--- config.mk ---
export PLATFORM = ihp-sg13g2
export DESIGN_NAME = if_fetch_unit
export DESIGN_NICKNAME = d
export VERILOG_FILES = /design/src/rtl/if_pkg.sv /design/src/rtl/if_fetch_buf.sv /design/src/rtl/if_fetch_unit.sv
export SDC_FILE = /design/constraint.sdc
export NUM_CORES = 1
export LEC_CHECK = 0
export ABC_AREA = 1
export BUFFER_PORTS_ARGS = -buffer_cell sg13g2_buf_1
export CAP_MARGIN = 10
export CORE_ASPECT_RATIO = 0.5
export CORE_MARGIN = 35
export CORE_UTILIZATION = 50
export DETAILED_ROUTE_END_ITERATION = 12
export PLACE_DENSITY = 0.78
export SETUP_SLACK_MARGIN = 0.1
export SLEW_MARGIN = 20
export SYNTH_ARGS = -nofsm -noshare
export SYNTH_HDL_FRONTEND = slang
export SYNTH_SLANG_ARGS = --single-unit
--- constraint.sdc ---
create_clock -name clk -period 3.45 [get_ports clk]
set_clock_uncertainty 0.15 [all_clocks]
set_input_delay 0.5175 -clock clk [delete_from_list [all_inputs] [get_ports clk]]
set_output_delay 0.5175 -clock clk [all_outputs]
set_load 0.01 [all_outputs]
--- src/rtl/if_pkg.sv ---
// Shared types and constants for the instruction-fetch stage.
package if_pkg;

   localparam logic [31:0] PC_INCREMENT     = 32'h4;
   localparam logic [31:0] DEFAULT_RESET_PC = 32'h0000_0000;
   localparam int unsigned ENTRY_W          = 64;

   typedef enum logic [1:0] {
      IDLE = 2'd0,
      REQ  = 2'd1,
      DROP = 2'd2
   } fetch_state_e;

   typedef struct packed {
      logic [31:0] pc;
      logic [31:0] inst;
   } if_entry_t;

   function automatic logic [31:0] align_pc(input logic [31:0] pc);
      return {pc[31:2], 2'b00};
   endfunction

endpackage

--- src/rtl/if_fetch_buf.sv ---
// Synchronous FIFO holding fetched {pc, inst} entries; flush empties it in one cycle.
module if_fetch_buf #(
   parameter int unsigned DEPTH = 2,
   parameter int unsigned WIDTH = 64
) (
   input  logic                         clk,
   input  logic                         rst,
   input  logic                         i_push,
   input  logic [WIDTH-1:0]             i_push_data,
   input  logic                         i_pop,
   input  logic                         i_flush,
   output logic [$clog2(DEPTH):0]       o_count,
   output logic                         o_full,
   output logic                         o_empty,
   output logic [WIDTH-1:0]             o_head
);

   localparam int unsigned AW = $clog2(DEPTH);
   localparam int unsigned CW = AW + 1;

   logic [WIDTH-1:0] r_mem [DEPTH];
   logic [AW-1:0]    r_wr_ptr;
   logic [AW-1:0]    r_rd_ptr;
   logic [CW-1:0]    r_count;
   logic             w_do_push;
   logic             w_do_pop;

   assign o_empty   = (r_count == '0);
   assign o_full    = (r_count == CW'(DEPTH));
   assign w_do_pop  = i_pop && !o_empty;
   // A push into a full buffer is accepted only when the head leaves in the same cycle.
   assign w_do_push = i_push && (!o_full || w_do_pop);

   always_ff @(posedge clk) begin
      if (!rst || i_flush) begin
         r_wr_ptr <= '0;
         r_rd_ptr <= '0;
         r_count  <= '0;
      end else begin
         if (w_do_push) r_wr_ptr <= r_wr_ptr + AW'(1);
         if (w_do_pop)  r_rd_ptr <= r_rd_ptr + AW'(1);
         r_count <= r_count + CW'(w_do_push) - CW'(w_do_pop);
      end
   end

   always_ff @(posedge clk) begin
      if (rst && !i_flush && w_do_push) r_mem[r_wr_ptr] <= i_push_data;
   end

   assign o_count = r_count;
   assign o_head  = r_mem[r_rd_ptr];

endmodule

--- src/rtl/if_fetch_unit.sv ---
// Instruction-fetch stage: owns the fetch PC, issues one outstanding imem read at a time,
// buffers returned words with their PCs and handles redirects (flushing stale fetches).
module if_fetch_unit
   import if_pkg::*;
#(
   parameter logic [31:0] RESET_PC  = DEFAULT_RESET_PC,
   parameter int unsigned BUF_DEPTH = 2
) (
   input  logic        clk,
   input  logic        rst,
   input  logic        inst_ce,
   output logic        imem_req,
   output logic [31:0] imem_addr,
   input  logic        imem_ack,
   input  logic [31:0] imem_rdata,
   input  logic        redirect_valid,
   input  logic [31:0] redirect_pc,
   output logic        if_valid,
   input  logic        if_ready,
   output logic [31:0] if_inst,
   output logic [31:0] if_pc
);

   localparam int unsigned CW = $clog2(BUF_DEPTH) + 1;

   fetch_state_e r_state;
   fetch_state_e w_state_nxt;
   logic [31:0]  r_fetch_pc;
   logic [31:0]  w_pc_nxt;
   logic [31:0]  r_addr;
   logic [31:0]  w_addr_nxt;
   logic         r_req;
   logic         w_req_nxt;

   logic         w_ack;
   logic         w_pop;
   logic         w_push;
   logic         w_flush;
   logic [31:0]  w_redir_pc;
   logic [31:0]  w_pc_inc;
   logic [CW-1:0] w_count;
   logic [CW:0]  w_occ;
   logic         w_full;
   logic         w_empty;
   logic         w_space_idle;
   logic         w_space_req;
   if_entry_t    w_push_entry;
   if_entry_t    w_head;

   assign w_ack        = imem_ack && r_req;
   assign w_pop        = !w_empty && if_ready;
   assign w_redir_pc   = align_pc(redirect_pc);
   assign w_pc_inc     = r_fetch_pc + PC_INCREMENT;
   assign w_push_entry = '{pc: r_fetch_pc, inst: imem_rdata};

   // Both issue points leave nothing outstanding afterwards, so space reduces to
   // occupancy after this cycle's pop (and, in REQ, this cycle's push) being below depth.
   assign w_space_idle = !w_full || w_pop;
   assign w_occ        = (CW+1)'(w_count) + (CW+1)'(1) - (CW+1)'(w_pop);
   assign w_space_req  = (w_occ < (CW+1)'(BUF_DEPTH));

   always_comb begin
      w_state_nxt = r_state;
      w_pc_nxt    = r_fetch_pc;
      w_addr_nxt  = r_addr;
      w_req_nxt   = r_req;
      w_push      = 1'b0;
      w_flush     = 1'b0;
      unique case (r_state)
         IDLE: begin
            if (redirect_valid) begin
               w_pc_nxt = w_redir_pc;
               w_flush  = 1'b1;
            end else if (inst_ce && w_space_idle) begin
               w_state_nxt = REQ;
               w_req_nxt   = 1'b1;
               w_addr_nxt  = r_fetch_pc;
            end
         end
         REQ: begin
            if (redirect_valid) begin
               w_pc_nxt = w_redir_pc;
               w_flush  = 1'b1;
               if (w_ack) begin
                  w_state_nxt = IDLE;
                  w_req_nxt   = 1'b0;
               end else begin
                  w_state_nxt = DROP;
               end
            end else if (w_ack) begin
               w_push   = 1'b1;
               w_pc_nxt = w_pc_inc;
               if (inst_ce && w_space_req) begin
                  w_addr_nxt = w_pc_inc;
               end else begin
                  w_state_nxt = IDLE;
                  w_req_nxt   = 1'b0;
               end
            end
         end
         DROP: begin
            if (redirect_valid) begin
               w_pc_nxt = w_redir_pc;
               w_flush  = 1'b1;
            end
            if (w_ack) begin
               w_state_nxt = IDLE;
               w_req_nxt   = 1'b0;
            end
         end
         default: begin
            w_state_nxt = IDLE;
            w_req_nxt   = 1'b0;
         end
      endcase
   end

   always_ff @(posedge clk) begin
      if (!rst) begin
         r_state    <= IDLE;
         r_fetch_pc <= RESET_PC;
         r_addr     <= RESET_PC;
         r_req      <= 1'b0;
      end else begin
         r_state    <= w_state_nxt;
         r_fetch_pc <= w_pc_nxt;
         r_addr     <= w_addr_nxt;
         r_req      <= w_req_nxt;
      end
   end

   if_fetch_buf #(
      .DEPTH (BUF_DEPTH),
      .WIDTH (ENTRY_W)
   ) u_buf (
      .clk         (clk),
      .rst         (rst),
      .i_push      (w_push),
      .i_push_data (w_push_entry),
      .i_pop       (w_pop),
      .i_flush     (w_flush),
      .o_count     (w_count),
      .o_full      (w_full),
      .o_empty     (w_empty),
      .o_head      (w_head)
   );

   assign imem_req  = r_req;
   assign imem_addr = r_addr;
   assign if_valid  = !w_empty;
   assign if_inst   = w_empty ? '0 : w_head.inst;
   assign if_pc     = w_empty ? '0 : w_head.pc;

endmodule

==> key figures <==
Detailed routing
  – 1st-iter DRT viols: 523
  – Avg WL per Cell: 24.6 um
  – Initial DRT Pass Iterations: 5
  – Vias per cell: 5.46
  – Vias: 8,675
  – # DRC: 0
  – Detail Route Antenna Nets: 0
  – DRT Wirelength: 39.1 mm

Global route
  – Overall global routing resource usage: 0.0748
  – Grt total ovfl: 0
  – Number of global-route vias before repair: 8,666
  – Initial antenna violation count: 0
  – First-pass GRT wire length: 59.2 mm
  – Pin count of the biggest net entering global routing: 17

Finish
  – Post-Route Utilization: 0.660
  – Design area: 0.0216 mm2
  – Share of layout cells above drive strength 1: 0.0403
  – Area grow syn2layout: 25.3%
  – Ant diodes: 0
  – Layout net count: 1,662
  – Fillers: 1,647

STA
  – Crit share post-route: 0.905
  – RSZ-0062 raised after global routing: no
  – Final setup fails: 0
  – Max-fanout violation count: 1
  – Achievable frequency: 0.320 GHz
  – Slew Viols, Final: 0
  – Final WS setup: 0.327 ns
  – Rel. slew slack: 0.846
  – Final min period: 3.12 ns
  – Setup TNS: 0 ns
  – Tightest Pin Transition: 0.386 ns
  – Hold Violations, Final: 0

Critical path
  – Crit path kind: reg2reg
  – Reg-to-reg slack, setup: 0.33 ns
  – Worst Path Arrival: 3.22 ns
  – Reg-to-reg startpoint: r_fetch_pc[3]
  – Crit Path Max Fanout: 8
  – Reg2Reg Depth: 16
  – Crit start category: flop
  – Crit Reg-Reg Endpoint: r_fetch_pc[29]
  – Crit end category: flop
  – Critical Path RT: 3.54 ns

Die
  – FP Rows: 33
  – DIE AREA: 0.0669 mm2
  – Placeable core region: 0.0327 mm2
  – Num ports: 168
  – Tapcell Cnt: 0
  – Die Span X: 332 um
  – Die Ht: 201 um
  – Initial Utilization: 0.527

Clock tree
  – Deepest clock path buffer count: 3
  – Cell chosen for the clock root: buf_8
  – Clock transition at path regs: 0.03 ns
  – Post-cts sizing count: 0
  – Skew-Pair Late Insertion Delay: 0.37 ns
  – Setup Buffers After CTS: 0
  – Clk sinks: 192
  – TritonCTS clock tree: built
  – Cts bufs inserted: 49
  – Hold-fix buffers, CTS: 0
  – Htree depth: 5

Logic synthesis
  – Unique masters post-synth: 26
  – Synthesized area per cell: 15.0 um2
  – Post-synth design cell area: 0.0172 mm2
  – Yosys warnings: 1
  – Share of the synthesized area in the top cell type: 0.546
  – Largest area contributor in the netlist: dfrbpq_1
  – Synthesized instance count: 1,150
  – Main area contributors after synthesis: dfrbpq_1, o21ai_1, a21oi_1
  – Synthesized flop and latch total: 192
  – Main synth FF type: dfrbpq_1
  – Post-synthesis sequential area ratio: 0.546

Placed design
  – PortBufs: 161
  – Post-place setup slack: 0.282 ns
  – GPL Wtd Cong: 0.533
  – Hpwl dp: 31.5 mm
  – DP Area: 0.0200 mm2

Power and ir drop
  – Pleak: 805 nW
  – Total power: 5.44 mW
  – Peak VDD IR: 7.14 mV
  – PD cells: 252 mW/mm2

Status
  – Failing checks: fanout limit
  – Status: finished, violations left

Min path
  – Hold Path End: u_buf.r_mem[1][17]
  – Hold Crit Start: u_buf.r_mem[1][17]
  – Worst hold path depth: 2
  – HP Class: reg2reg

Job
  – MaxCap Viol Count: 0
-- synth_stat cells (2+ instances only) --
cell type,number
nand2_1,199
a21oi_2,4
nand3_1,14
inv_1,158
nor2b_1,5
o21ai_1,243
nor2_1,22
a21o_1,2
dfrbpq_1,192
a221oi_1,9
buf_1,83
nor3_2,5
and2_1,4
a22oi_1,2
a21oi_1,170
xnor2_1,19
nand4_1,6
nor3_1,3
nand2_2,3
-- worst max-delay path, stage by stage, from the launching register on --
cell and delay (ns):
dfrbpq_1 0.21, nand3_1 0.23, nor3_2 0.19, nand4_1 0.29
nor3_2 0.22, nand4_1 0.21, nor3_2 0.17, nand4_1 0.25
nor3_2 0.20, nand4_1 0.24, nor3_2 0.16, buf_8 0.12
inv_2 0.04, o21ai_1 0.11, nand3_1 0.12, nand2b_2 0.05
a21oi_2 0.05
-- cells by family after synthesis --
group | Yosys count | share of synthesized area
AO/OA/AOI/OAI | 430 | 0.231
AND/OR/NAND/NOR | 264 | 0.119
buffers and inverters | 243 | 0.0862
flip-flops | 192 | 0.546
XOR/XNOR | 19 | 0.0160
other | 2 | 0.000843
-- where the power goes --
group | switching [mW] | internal (mW) | total (mW)
logic | 0.168 | 0.0698 | 0.238
registers | 0.0326 | 3.11 | 3.15
clock network | 0.683 | 1.38 | 2.06
total | 0.883 | 4.56 | 5.44
-- routing by layer --
metal / part of all wire / routed length, um / track usage
Metal5: 0 / 0 / 0
Metal4: 0.026 / 1010 / 0.00103
Metal3: 0.42 / 16400 / 0.115
Metal2: 0.55 / 21700 / 0.193
-- cells in the final DEF, fill, tap and decap left out, types with 5 or more instances in the layout --
cell type    n
nor2b_1      5
xnor2_1     19
nor2_1      22
nor3_2       5
a221oi_1     9
tiehi      192
nand4_1      6
nand2_1    199
dfrbpq_1   192
a21oi_1    170
o21ai_1    243
buf_1      280
buf_8       34
nand3_1     14
inv_1      158
buf_16      16
-- worst max-delay path by stage --
stage	from	endpoint	slack (ns)	cells past startpoint
finish	r_fetch_pc[3]	r_fetch_pc[29]	0.33	16
global route	r_fetch_pc[3]	imem_addr[29]	0.10	16
global placement	r_fetch_pc[3]	imem_addr[29]	0.45	15
detailed placement	r_fetch_pc[3]	r_fetch_pc[29]	0.28	15
CTS	r_fetch_pc[3]	r_fetch_pc[29]	0.25	15
floorplan	r_fetch_pc[3]	r_fetch_pc[29]	0.80	16
-- through the flow --
step | std cells | hold slack (ns)
4_1_cts | 1589 | 0.139
5_1_grt | 1590 | 0.150
3_5_place_dp | 1540 | 0.131
6_report | 1590 | 0.137
3_3_place_gp | 1540 | 0.127
2_1_floorplan | 1344 | 0.118
-- sequential cells by signal, indices dropped and copies added, names as in the netlist, named ones only --
register        flops
r_state             2
u_buf.r_rd_ptr      1
imem_req            1
u_buf.r_mem       124
u_buf.o_count       2
imem_addr          30
r_fetch_pc         30
u_buf.r_wr_ptr      1
-- final cells by class --
cell class / count / area [um2] / area share
tie cells: 196 / 1420 / 0.0659
flip-flops and latches: 192 / 9410 / 0.436
clock buffers: 49 / 1500 / 0.0697
multi-input cells: 713 / 6310 / 0.293
inverters: 159 / 867 / 0.0402
repair buffers: 281 / 2060 / 0.0953
No activity file was read; power rests on OpenSTA's default activity.
